## config.mk

```make
export PLATFORM = asap7
export DESIGN_NAME = capture_display_ctrl_flat
export DESIGN_NICKNAME = d
export VERILOG_FILES = /design/src/rtl/capture_display_ctrl_if.sv /design/src/rtl/capture_display_ctrl.sv /design/src/flat_wrapper.sv
export SDC_FILE = /design/constraint.sdc
export NUM_CORES = 1
export LEC_CHECK = 0
export BUFFER_PORTS_ARGS = -buffer_cell BUFx2_ASAP7_75t_R
export CAP_MARGIN = 10
export CORE_MARGIN = 1.2
export CORE_UTILIZATION = 25
export CORNER = BC
export CTS_BUF_LIST = BUFx2_ASAP7_75t_R BUFx4_ASAP7_75t_R BUFx8_ASAP7_75t_R
export CTS_CLUSTER_SIZE = 10
export DETAILED_ROUTE_END_ITERATION = 16
export GPL_TIMING_DRIVEN = 1
export SLEW_MARGIN = 25
export SYNTH_ARGS = -nofsm -noshare
export SYNTH_HDL_FRONTEND = slang
export SYNTH_SLANG_ARGS = --single-unit
```

## constraint.sdc

```tcl
# times in ps, capacitances in fF
create_clock -name clk_i -period 295 [get_ports clk_i]
set_input_delay 59 -clock clk_i [delete_from_list [all_inputs] [get_ports clk_i]]
set_output_delay 59 -clock clk_i [all_outputs]
set_load 0.5 [all_outputs]
```

## src/rtl/capture_display_ctrl_if.sv

```systemverilog
// Bundle of the capture/display control signals between the switch, LFSR and
// register-file side (master) and the controller (slave).
interface capture_display_ctrl_if;
    logic [1:0]  rate_i;
    logic        cap_i;
    logic        slot_i;
    logic        rnd_valid_i;
    logic [15:0] rnd_i;
    logic [1:0]  reg_we_o;
    logic [15:0] reg_data_o;
    logic        disp_sel_o;
    logic        tick_o;
    logic        busy_o;
    logic        err_o;

    modport master (
        output rate_i, cap_i, slot_i, rnd_valid_i, rnd_i,
        input  reg_we_o, reg_data_o, disp_sel_o, tick_o, busy_o, err_o
    );

    modport slave (
        input  rate_i, cap_i, slot_i, rnd_valid_i, rnd_i,
        output reg_we_o, reg_data_o, disp_sel_o, tick_o, busy_o, err_o
    );
endinterface

```

## src/rtl/capture_display_ctrl.sv

```systemverilog
// capture_display_ctrl: on a switch press, waits for the next random word and
// writes it into one of two display registers, giving up after a timeout.
// Independently, alternates the display mux between the two registers at a
// rate chosen by rate_i.
module capture_display_ctrl #(
    parameter logic [27:0] T_HALF = 28'd5_000_000,
    parameter logic [27:0] T_ONE  = 28'd10_000_000,
    parameter logic [27:0] T_TWO  = 28'd20_000_000,
    parameter logic [27:0] T_TMO  = 28'd25_000_000
) (
    input logic                   clk_i,
    input logic                   rst_i,
    capture_display_ctrl_if.slave bus
);

    localparam logic [1:0] S_IDLE  = 2'd0;
    localparam logic [1:0] S_ARMED = 2'd1;
    localparam logic [1:0] S_WRITE = 2'd2;

    logic [1:0]  state;
    logic        cap_q;
    logic        first_q;
    logic        slot_q;
    logic        err_q;
    logic [27:0] tmo_cnt;
    logic [15:0] data_q;
    logic        request;

    logic [1:0]  rate_q;
    logic [27:0] per_cnt;
    logic [27:0] per_len;
    logic        tick_q;
    logic        sel_q;

    // A switch already high when reset releases must not count as a press, so
    // the first post-reset cycle only loads cap_q.
    assign request = bus.cap_i & ~cap_q & ~first_q;

    // Capture sequencer: arm on a press, take the next random word, write it once.
    always_ff @(posedge clk_i) begin
        if (rst_i) begin
            state   <= S_IDLE;
            cap_q   <= 1'b0;
            first_q <= 1'b1;
            slot_q  <= 1'b0;
            err_q   <= 1'b0;
            tmo_cnt <= 28'd0;
            data_q  <= 16'd0;
        end else begin
            cap_q   <= bus.cap_i;
            first_q <= 1'b0;
            err_q   <= 1'b0;
            case (state)
                S_IDLE: begin
                    if (request) begin
                        slot_q  <= bus.slot_i;
                        tmo_cnt <= 28'd0;
                        state   <= S_ARMED;
                    end
                end
                S_ARMED: begin
                    if (bus.rnd_valid_i) begin
                        data_q <= bus.rnd_i;
                        state  <= S_WRITE;
                    end else if (tmo_cnt == T_TMO - 28'd1) begin
                        err_q <= 1'b1;
                        state <= S_IDLE;
                    end else begin
                        tmo_cnt <= tmo_cnt + 28'd1;
                    end
                end
                S_WRITE: begin
                    state <= S_IDLE;
                end
                default: begin
                    state <= S_IDLE;
                end
            endcase
        end
    end

    assign bus.busy_o     = (state != S_IDLE);
    assign bus.reg_we_o   = (state == S_WRITE) ? (slot_q ? 2'b10 : 2'b01) : 2'b00;
    assign bus.reg_data_o = data_q;
    assign bus.err_o      = err_q;

    // Period length for the currently registered rate; zero means hold.
    always_comb begin
        per_len = 28'd0;
        case (rate_q)
            2'b01:   per_len = T_TWO;
            2'b10:   per_len = T_ONE;
            2'b11:   per_len = T_HALF;
            default: per_len = 28'd0;
        endcase
    end

    // Display period counter: a rate change restarts the period from zero.
    always_ff @(posedge clk_i) begin
        if (rst_i) begin
            rate_q  <= 2'b00;
            per_cnt <= 28'd0;
            tick_q  <= 1'b0;
            sel_q   <= 1'b0;
        end else begin
            rate_q <= bus.rate_i;
            tick_q <= 1'b0;
            if ((bus.rate_i != rate_q) || (rate_q == 2'b00)) begin
                per_cnt <= 28'd0;
            end else if (per_cnt == per_len - 28'd1) begin
                per_cnt <= 28'd0;
                tick_q  <= 1'b1;
                sel_q   <= ~sel_q;
            end else begin
                per_cnt <= per_cnt + 28'd1;
            end
        end
    end

    assign bus.tick_o     = tick_q;
    assign bus.disp_sel_o = sel_q;

endmodule

```

## src/flat_wrapper.sv

```systemverilog
// flat-port wrapper written by rule: the top's interface ports become plain ports
module capture_display_ctrl_flat 
#(
    parameter logic [27:0] T_HALF = 28'd5_000_000,
    parameter logic [27:0] T_ONE  = 28'd10_000_000,
    parameter logic [27:0] T_TWO  = 28'd20_000_000,
    parameter logic [27:0] T_TMO  = 28'd25_000_000
)
  (clk_i, rst_i, bus_rate_i, bus_cap_i, bus_slot_i, bus_rnd_valid_i, bus_rnd_i, bus_reg_we_o, bus_reg_data_o, bus_disp_sel_o, bus_tick_o, bus_busy_o, bus_err_o);
  capture_display_ctrl_if bus_i ();
  input logic clk_i;
  input logic rst_i;
  input wire logic [$bits(bus_i.rate_i)-1:0] bus_rate_i;
  input wire logic [$bits(bus_i.cap_i)-1:0] bus_cap_i;
  input wire logic [$bits(bus_i.slot_i)-1:0] bus_slot_i;
  input wire logic [$bits(bus_i.rnd_valid_i)-1:0] bus_rnd_valid_i;
  input wire logic [$bits(bus_i.rnd_i)-1:0] bus_rnd_i;
  output wire logic [$bits(bus_i.reg_we_o)-1:0] bus_reg_we_o;
  output wire logic [$bits(bus_i.reg_data_o)-1:0] bus_reg_data_o;
  output wire logic [$bits(bus_i.disp_sel_o)-1:0] bus_disp_sel_o;
  output wire logic [$bits(bus_i.tick_o)-1:0] bus_tick_o;
  output wire logic [$bits(bus_i.busy_o)-1:0] bus_busy_o;
  output wire logic [$bits(bus_i.err_o)-1:0] bus_err_o;
  assign bus_i.rate_i = bus_rate_i;
  assign bus_i.cap_i = bus_cap_i;
  assign bus_i.slot_i = bus_slot_i;
  assign bus_i.rnd_valid_i = bus_rnd_valid_i;
  assign bus_i.rnd_i = bus_rnd_i;
  assign bus_reg_we_o = bus_i.reg_we_o;
  assign bus_reg_data_o = bus_i.reg_data_o;
  assign bus_disp_sel_o = bus_i.disp_sel_o;
  assign bus_tick_o = bus_i.tick_o;
  assign bus_busy_o = bus_i.busy_o;
  assign bus_err_o = bus_i.err_o;
  capture_display_ctrl #(.T_HALF(T_HALF), .T_ONE(T_ONE), .T_TWO(T_TWO), .T_TMO(T_TMO)) u_core (.clk_i(clk_i), .rst_i(rst_i), .bus(bus_i));
endmodule
```

Word level (Yosys, flattened, before mapping)
Cells that the tools add are included.
{"block": "classes", "reduce_logical": 13, "bitwise": 7, "n_eq_ne": 12, "n_mux": 14, "addsub": 3}
{"cell": "28-bit two-way mux", "count": 3}
{"cell": "25-bit case mux with 3 select lines", "count": 1}
{"cell": "28-bit by 1-bit adder with 28-bit output (second input constant)", "count": 2}
{"cell": "28-bit case mux with 2 select lines", "count": 1}
{"cell": "28-bit by 25-bit == test with 1-bit output (second input constant)", "count": 1}
{"cell": "28-bit == test", "count": 1}
{"cell": "25-bit by 1-bit subtractor with 26-bit output (second input constant)", "count": 1}
{"cell": "2-bit two-way mux", "count": 5}
{"cell": "2-bit AND reduction", "count": 4}
{"cell": "2-bit == test (second input constant)", "count": 3}
{"cell": "3-bit OR reduction", "count": 2}
{"cell": "1-bit inverter", "count": 5}
{"cell": "2-bit by 1-bit == test with 1-bit output (second input constant)", "count": 2}
{"cell": "2-bit logical NOT", "count": 2}
{"cell": "2-bit != test (second input constant)", "count": 2}
{"cell": "2-bit case mux with 2 select lines", "count": 1}
{"cell": "4-bit AND reduction", "count": 1}
{"cell": "2-bit nonzero test", "count": 2}
{"cell": "1-bit two-way mux", "count": 3}
{"cell": "3-bit by 2-bit != test with 1-bit output (second input constant)", "count": 1}
{"cell": "1-bit bitwise AND", "count": 2}
{"cell": "2-bit by 1-bit != test with 1-bit output (second input constant)", "count": 1}
{"cell": "2-bit != test", "count": 1}
{"cell": "2-bit OR reduction", "count": 1}
{"cell": "1-bit logical OR", "count": 1}
{"block": "word_totals", "input_bits": 23, "wordCells": 60, "out_inout_bits": 22, "reg_bits": 82}

Depth between registers and ports, before layout
Gate-level depths: netlist of the first run.
{"block": "logic_depth", "word_depth": 5, "ltp_mapped": 10, "depth_no_buf": 6}

Worst setup path before layout of the first run
Ideal clock, no wire load.
{"block": "synth_path", "path_type": "reg2reg", "startpoint": "register u_core.per_cnt[0]", "endpoint": "register u_core.per_cnt[23]", "path_stages_with_launch": 9, "setup_slack_ps": 11.8, "synth_period_minus_slack_ps": 283.2, "setup_time_ps": 14.9, "required_time_ps": 280.1, "path_buffers": 2, "arrival_time_ps": 268.3, "cell_sequence": "DFFHQNx1 > OR5x1 > OR5x1 > BUFx3 > OR5x1 > BUFx6f > OR5x1 > XOR2x2 > AND2x4"}
{"block": "synth_via", "elab_chain_cells": 2, "elab_cells_between_ends": 3, "classes_between": "add/sub (1); eq/ne (1); reduce/logical (1)"}
{"item": "from (decl)", "line_no": "capture_display_ctrl.sv:30", "text": "logic [27:0] per_cnt;"}
{"item": "from (signal assigned)", "line_no": "capture_display_ctrl.sv:115", "text": "per_cnt <= per_cnt + 28'd1;"}
{"item": "branches (longest 2 deep; another with 28-bit by 1-bit adder with 28-bit output)"}
Several ways; the timed one is not identified.
A chain may end at the register's enable or synchronous reset.

Worst setup path after layout of the first run
{"block": "layout_path", "startpoint": "register u_core.per_cnt[2]", "endpoint": "register u_core.per_cnt[23]"}
Same word-level chain as after synthesis.

==> run_results.csv, run 1 <==
group,metric,value,unit
power_and_ir_drop,max-vdd-ir-drop,0.00316,V
routing,totalWireLength,1.14,mm
synthesis,synthTopCellsByArea,"DFFHQNx1, OA211x2, AND3x1, OR3x1, XOR2x2",
global_routing,grt_max_degree,24,
critical_path,crit_type,"reg -> reg",
critical_path,crit_arrival,314,ps
clocking,cts_hold_buf,0,
sta,slew_violations,0,
routing,wl_m3,578,um
routing,drt-m2-wl,444,um
die,rows,56,
finish,diodes,0,
synthesis,synth_top_area_share,40.6,%
sta,min_period_over_period,92.1,%
finish,areaGrowthSynthToFinish,11.1,%
clocking,clk_pin_slew,18,ps
synthesis,yosysSeqAreaShare,40.6,%
power_and_ir_drop,power_density,11000,mW/mm^2
critical_path,cp_max_fo,9,
synthesis,synthFlopType,"DFFHQNx1",
power_and_ir_drop,leakage,40.6,nW
global_routing,overflow,0,
synthesis,netlist_area,58.9,um^2
clocking,cts_resized,0,
routing,wl_per_cell,1.89,um
sta,max_slew_margin,67.1,%
synthesis,yosys.area.top_type,"DFFHQNx1",
critical_path,end_kind,"register",
placement,port_buffers,44,
sta,min_period,272,ps
clocking,cts-root-buf,"BUFx4",
critical_path,cp-start-kind,"register",
finish,finish.utilization,28.3,%
finish,finalNetCount,507,
sta,setup_viol,0,
die,die_area,315,um^2
die,start_util,25.5,%
power_and_ir_drop,design_power_total,0.722,mW
sta,rsz0062_at_grt,"false",
synthesis,ys_warn_count,1,
status,status,"finished, final reports clean",
global_routing,first_global_vias,3969,
critical_path,cp.required,337,ps
die,die_h,17.7,um
routing,ant_nets,0,
synthesis,synth_common_cells,"DFFHQNx1, INVx1, AND3x1, OR3x1, OA211x2",
die,ioPinCount,45,
synthesis,ys_seq_elements,82,
sta,tns,0,ps
hold_path,hp-class,"in -> reg",
routing,drc,0,
routing,first_pass_iters,4,
synthesis,synthCells,449,
synthesis,synth_cell_types,34,
routing,drt_iter0_drc,105,
clocking,clockBufferDepth,2,
sta,tightest_slew,105,ps
synthesis,synth_nets,472,
sta,fmax,3680,MHz
finish,drive_above_1_share,33.9,%
clocking,cts_htree_levels,3,
routing,dr_wl_m4,85,um
placement,gp_congestion,0.557,
sta,hold_viol_final,0,
clocking,numCtsBuffers,9,
die,core,231,um^2
clocking,cts_setup_buffers,0,
routing,vias_per_cell,6.85,
clocking,clock_latency,48,ps
placement,dp_hpwl,852,um
global_routing,grt_usage,4.43,%
global_routing,grt_pass1_wl,1.87,mm
synthesis,async_flop_share,0,%
run,drv_cap,0,
synthesis,synth.most_common_cell,"DFFHQNx1",
sta,skew,3.26,ps
clocking,cts_tree,"done",
die,die_w,17.7,um
synthesis,synth.avg_cell_area,0.131,um^2
routing,num_vias,4118,
clocking,cts_sinks,82,
## worst max-delay path, cell delays in order, from the launching register on
cell      delay (ps)
DFFHQNx1          45
OR5x1             46
OR5x1             38
OR5x1             53
OR5x1             42
XOR2x2            28
AND2x4            13
## layout make-up
class	instances	area, um^2
fillers	1031	166
multi-input cells	286	30.4
flip-flops and latches	82	23.9
repair buffers	55	4.23
well taps	112	3.27
inverters	50	2.19
clock buffers	11	1.06
clock inverters	5	0.365
## report_power, final
group          leakage (nW)  total (mW)  internal (mW)  switching (mW)
Combinational          26.1      0.0596         0.0274          0.0322
Clock                  1.02       0.235         0.0896           0.145
Sequential             13.5       0.427          0.424         0.00352
Total                  40.6       0.722          0.541           0.181
## routing by layer
layer  up-vias  track usage [%]  share of wire [%]
M2        2221             9.47                 39
M5           0             1.08                2.3
M6           0                0                  0
M7           -                0                  0
M3         213             9.12                 51
M1        1647                -                  -
M4          37             1.85                7.5
## registers in the layout (all words and copies together), names as in the netlist
name	count
u_core.bus.disp_sel_o	1
u_core.bus.err_o	1
u_core.bus.reg_data_o	16
u_core.bus.tick_o	1
u_core.cap_q	1
u_core.first_q	1
u_core.per_cnt	28
u_core.rate_q	2
u_core.slot_q	1
u_core.state	2
u_core.tmo_cnt	28
## final timing paths
kind | from | endpoint | slack (ps) | cells after the start
worst max-delay path | u_core.per_cnt[2] | u_core.per_cnt[23] | 23 | 6
worst min-delay path | rst_i | u_core.first_q | 19 | 1
worst max register to register | u_core.per_cnt[2] | u_core.per_cnt[23] | 23 | 6
worst min register to register | u_core.tmo_cnt[15] | u_core.tmo_cnt[15] | 45 | 1
## per-stage QoR
step | hold WS (ps) | setup WS [ps] | instances | cell area, um^2
after CTS | 18.5 | 23.8 | 601 | 65.4
final | 19.4 | 23.4 | 601 | 65.4
after global routing | 17.3 | 18.5 | 601 | 65.4
after floorplan | 39.6 | 11.8 | 449 | 58.9
after detailed placement | 44.3 | 19.7 | 585 | 64.0
after global placement | 43.7 | 22.9 | 585 | 64.0
## cell usage in the layout, fill, tap and decap left out, types with 2 or more instances in the layout
cell       n
OA21x2     8
INVx1     50
OR3x4      4
OR4x1     15
OR4x2      2
OAI21x1   20
AND3x1    33
BUFx3     10
NOR3x1     3
AOI21x1    5
BUFx4      9
NAND2x1   21
XOR2x2    16
AO21x1    23
AND5x1     4
DFFHQNx1  82
AO22x1     2
AO31x2     3
INVx2      3
BUFx2     46
AND4x1     9
OA211x2   29
OR5x1     13
OR3x1     30
AND2x2    21
OR2x2      7
XNOR2x2    2
NOR2x1     9
## logic make-up (layout without fill, tap and decap cells)
logic type             count (synthesis)  after routing  synth area share, %
AO/OA/AOI/OAI                         94             94                 18.4
XOR/XNOR                              18             18                 4.90
buffers and inverters                 81            121                 7.77
flip-flops                            82             82                 40.6
AND/OR/NAND/NOR                      174            174                 28.3
No activity file was read; power rests on OpenSTA's default activity.
==> run 2, diff against run 1 <==
==> constraint.sdc (replaced) <==
# times in ps, capacitances in fF
create_clock -name clk_i -period 260 [get_ports clk_i]
set_input_delay 52 -clock clk_i [delete_from_list [all_inputs] [get_ports clk_i]]
set_output_delay 52 -clock clk_i [all_outputs]
set_load 0.5 [all_outputs]
==> run_results.csv, run 2 (synthesis gave the netlist of run 1 again) <==
group,metric,value,unit
status,status,"finished, final reports clean",
clocking,numCtsBuffers,9,
clocking,cts_tree,"done",
power_and_ir_drop,power_density,12100,mW/mm^2
sta,max_slew_margin,67.2,%
global_routing,grt_util_m4,1.65,%
finish,areaGrowthSynthToFinish,15.0,%
placement,gp_congestion,0.551,
clocking,cts-root-buf,"BUFx4",
clocking,clk_pin_slew,17,ps
global_routing,top_usage_layer,"M2",
finish,fillers,1031,
critical_path,cp.required,306,ps
routing,num_vias,4151,
sta,rsz0062_at_grt,"false",
critical_path,timing.critical_path.mode_cell,"OR4x1",
finish,final_common_cell,"DFFHQNx1",
sta,slew_violations,0,
routing,ant_nets,0,
die,core,231,um^2
die,die_w,17.7,um
die,rows,56,
critical_path,crit_arrival,295,ps
sta,tightest_slew,105,ps
routing,drt_iter0_drc,98,
sta,min_period_over_period,96.0,%
placement,port_buffers,44,
critical_path,cp_max_fo,11,
global_routing,first_global_vias,4114,
clocking,cts_htree_levels,3,
global_routing,grt_usage,4.62,%
routing,wl_per_cell,1.86,um
routing,drc,0,
global_routing,use_m2,9.92,%
critical_path,cp_cell_sequence,"INVx1 > OA211x2 > OR4x1 > OR4x1 > OA21x2 > BUFx3 > AND2x2",
finish,final_cell_mix,"DFFHQNx1, INVx1, BUFx2",
critical_path,max_stage_delay,52,ps
critical_path,crit_type,"reg -> reg",
sta,hold_viol_final,0,
sta,min_period,250,ps
critical_path,worst_path_max_delay_cell,"DFFHQNx1",
clocking,cts_setup_buffers,0,
global_routing,use_m3,9.31,%
routing,first_pass_iters,4,
global_routing,grt_pass1_wl,1.94,mm
finish,finalNetCount,533,
finish,drive_above_1_share,37.0,%
critical_path,end_kind,"register",
sta,skew,3.16,ps
placement,dp_hpwl,898,um
critical_path,crit_family,"simple AND/OR/NAND/NOR gates",
die,die_area,315,um^2
clocking,cts_hold_buf,0,
power_and_ir_drop,max-vdd-ir-drop,0.00354,V
routing,vias_per_cell,6.64,
global_routing,overflow,0,
finish,diodes,0,
critical_path,path_buf_inv,2,
clocking,cts_resized,0,
clocking,clockBufferDepth,2,
critical_path,cp-start-kind,"register",
die,die_h,17.7,um
power_and_ir_drop,design_power_total,0.821,mW
sta,tns,0,ps
sta,setup_viol,0,
run,drv_cap,0,
die,ioPinCount,45,
hold_path,hp-class,"in -> reg",
routing,totalWireLength,1.16,mm
die,start_util,25.5,%
sta,fmax,4010,MHz
global_routing,grt_max_degree,24,
power_and_ir_drop,leakage,44.7,nW
clocking,cts_sinks,82,
clocking,clock_latency,48,ps
==> run 2: cell count changes in the layout (fill, tap and decap cells not counted) <==
cell    previous run  this run
BUFx2             46        45
BUFx3             10        35
BUFx6f             1         2
BUFx8              0         1
INVx2              3         2
INVx5              1         0
==> run 2: final timing paths <==
path              depth (start not counted)               from                end  slack (ps)
setup / recovery                          7   u_core.rate_q[1]  u_core.per_cnt[1]          10
hold / removal                            1              rst_i     u_core.first_q          14
setup reg to reg                          7   u_core.rate_q[1]  u_core.per_cnt[1]          10
hold reg to reg                           2  u_core.per_cnt[4]  u_core.per_cnt[4]          46
==> run 2: stage by stage <==
step           hold slack (ps)  cells  utilization, %  instance area [um^2]  worst slack [ps]
4_1_cts                   11.5    625            29.3                  67.7              13.9
6_report                  13.9    625            29.3                  67.7              10.4
3_5_place_dp              44.2    611            28.7                  66.3              12.6
2_1_floorplan             39.6    449               -                  58.9             -11.4
3_3_place_gp              43.8    611            28.7                  66.3              15.6
5_1_grt                   11.3    625            29.3                  67.7              5.31
==> run 2: final cells by class <==
cell class	instances	area [um^2]	area share, %
clock inverter	3	0.204	0.302
sequential	82	23.9	35.3
inverter	50	2.19	3.23
multi-input combinational	286	30.4	44.9
tap	112	3.27	4.82
timing repair buffer	81	6.56	9.69
clock buffer	11	1.17	1.72
==> run 2: report_power, final <==
group,switching [mW],leakage (nW),internal (mW)
Combinational,0.0368,30.2,0.0324
Sequential,0.00386,13.5,0.481
Clock,0.158,1.01,0.110
Total,0.198,44.7,0.623
==> run 2: metal layers <==
layer / share of wire [%] / wire length [um]
M4: 6.3 / 73
M5: 3.7 / 43
M2: 41 / 472
M7: 0 / 0
M6: 0 / 0
M3: 49 / 572
==> run 3, diff against run 2 <==
==> constraint.sdc (replaced) <==
# times in ps, capacitances in fF
create_clock -name clk_i -period 240 [get_ports clk_i]
set_input_delay 48 -clock clk_i [delete_from_list [all_inputs] [get_ports clk_i]]
set_output_delay 48 -clock clk_i [all_outputs]
set_load 0.5 [all_outputs]
==> run_results.csv, run 3 (synthesis gave the netlist of run 1 again) <==
group,metric,value,unit
sta,fmax,4180,MHz
critical_path,worstSetupEndpoint,"u_core.per_cnt[23]",
global_routing,grt_usage,4.67,%
critical_path,cp-startpoint,"u_core.per_cnt[3]",
finish,areaGrowthSynthToFinish,20.3,%
clocking,cts_hold_buf,0,
power_and_ir_drop,power_density,13100,mW/mm^2
critical_path,cp_max_fo,5,
critical_path,crit_family,"simple AND/OR/NAND/NOR gates",
routing,drt_iter0_drc,69,
routing,totalWireLength,1.23,mm
finish,finish.utilization,30.7,%
finish,final_common_cell,"DFFHQNx1",
clocking,clock_latency,49,ps
routing,vias_per_cell,6.64,
finish,diodes,0,
sta,slew_violations,0,
critical_path,rrSetupSlack,0.8,ps
critical_path,cp_cell_sequence,"OR5x1 > OR5x1 > OR5x2 > OR5x1 > XOR2x2 > AND2x4",
routing,drc,0,
sta,tightest_slew,104,ps
critical_path,end_kind,"register",
finish,final_cell_mix,"DFFHQNx1, BUFx3, INVx1",
clocking,cts_htree_levels,3,
routing,first_pass_iters,3,
critical_path,worst_path_max_delay_cell,"OR5x2",
die,die_w,17.7,um
sta,whs,8.74,ps
critical_path,cp-start-kind,"register",
critical_path,timing.critical_path.mode_cell,"OR5x1",
die,ioPinCount,45,
die,start_util,25.5,%
hold_path,hp-class,"in -> reg",
placement,postPlaceCellArea,68.7,um^2
die,die_h,17.7,um
power_and_ir_drop,leakage,49.3,nW
critical_path,path_buf_inv,0,
routing,ant_nets,0,
finish,final_cells,658,
sta,hold_viol_final,0,
placement,pre_cts_slack,-11.8,ps
clocking,cts_tree,"done",
finish,drive_above_1_share,41.2,%
critical_path,reg2reg_depth,6,
finish,finalNetCount,564,
critical_path,rr_startpoint,"u_core.per_cnt[3]",
clocking,clk_pin_slew,20,ps
run,drv_cap,0,
critical_path,cp.required,281,ps
clocking,numCtsBuffers,9,
critical_path,crit_type,"reg -> reg",
routing,wl_per_cell,1.87,um
die,die_area,315,um^2
die,rows,56,
critical_path,rr_endpoint,"u_core.per_cnt[23]",
clocking,cts-root-buf,"BUFx4",
clocking,clockBufferDepth,2,
clocking,cts_sinks,82,
placement,port_buffers,44,
status,status,"finished, final reports clean",
critical_path,crit_arrival,280,ps
sta,setup_viol,0,
sta,rsz0062_at_grt,"true",
sta,max_slew_margin,67.6,%
sta,skew,3.18,ps
global_routing,first_global_vias,4167,
die,core,231,um^2
global_routing,overflow,0,
placement,gp_congestion,0.568,
global_routing,grt_max_degree,24,
placement,dp_hpwl,923,um
finish,fillers,1069,
routing,num_vias,4372,
sta,min_period,239,ps
finish,final_cell_area,70.9,um^2
critical_path,path_depth,6,
global_routing,grt_pass1_wl,1.94,mm
placement,dp_cells,637,
power_and_ir_drop,max-vdd-ir-drop,0.00414,V
critical_path,max_stage_delay,46,ps
sta,min_period_over_period,99.7,%
sta,setup_ws,0.800,ps
-- run 3: repair_timing --
action | 4_1_cts | 5_1_grt
resized for setup | 1 | 2
setup buffers | 1 | 2
setup endpoints to repair | 8 | 11
pin swaps | 3 | 2
gates cloned | 0 | 2
-- run 3: worst min path at each step --
stage,to,slack (ps),depth (start not counted),from
floorplan,u_core.first_q,39,0,rst_i
global placement,u_core.tmo_cnt[18],45,1,u_core.tmo_cnt[18]
detailed placement,u_core.tmo_cnt[18],45,1,u_core.tmo_cnt[18]
CTS,u_core.first_q,6,1,rst_i
global route,u_core.first_q,6,1,rst_i
finish,u_core.first_q,9,1,rst_i
-- run 3: through the flow --
stage / total power [mW] / TNS [ps]
final: 0.927 / 0
after global routing: 0.953 / -2.78
after CTS: 0.934 / -1.95
after detailed placement: 0.625 / -69.3
after global placement: 0.624 / -37.8
after floorplan: 0.601 / -252
-- run 3: worst register-to-register path, stage delays in order (launching register included) --
cell and delay, ps:
DFFHQNx1 40, OR5x1 37, OR5x1 34, OR5x2 47, OR5x1 35, XOR2x2 27
AND2x4 13
-- run 3: final cells by class --
| class | instances | area, um^2 | area share [%] |
|---|---|---|---|
| multi-input combinational | 287 | 30.6 | 43.1 |
| sequential | 82 | 23.9 | 33.7 |
| timing repair buffer | 111 | 9.30 | 13.1 |
| tap | 112 | 3.27 | 4.61 |
| inverter | 50 | 2.19 | 3.09 |
| clock buffer | 11 | 1.17 | 1.65 |
| clock inverter | 5 | 0.467 | 0.658 |
-- run 3: per-layer routing --
| metal | vias up | part of all wire, % | wire [um] | track usage [%] |
|---|---|---|---|---|
| M4 | 48 | 6.1 | 75 | 1.74 |
| M6 | 0 | 0 | 0 | 0 |
| M3 | 201 | 51 | 624 | 9.32 |
| M1 | 1765 | - | - | - |
| M2 | 2358 | 40 | 493 | 10.3 |
| M7 | - | 0 | 0 | 0 |
| M5 | 0 | 2.9 | 36 | 1.34 |
-- run 3: power breakdown --
part | leakage (nW) | internal (mW) | switching (mW)
combinational | 34.5 | 0.0394 | 0.0418
clock | 1.24 | 0.129 | 0.193
sequential | 13.5 | 0.520 | 0.00374
total | 49.3 | 0.688 | 0.239
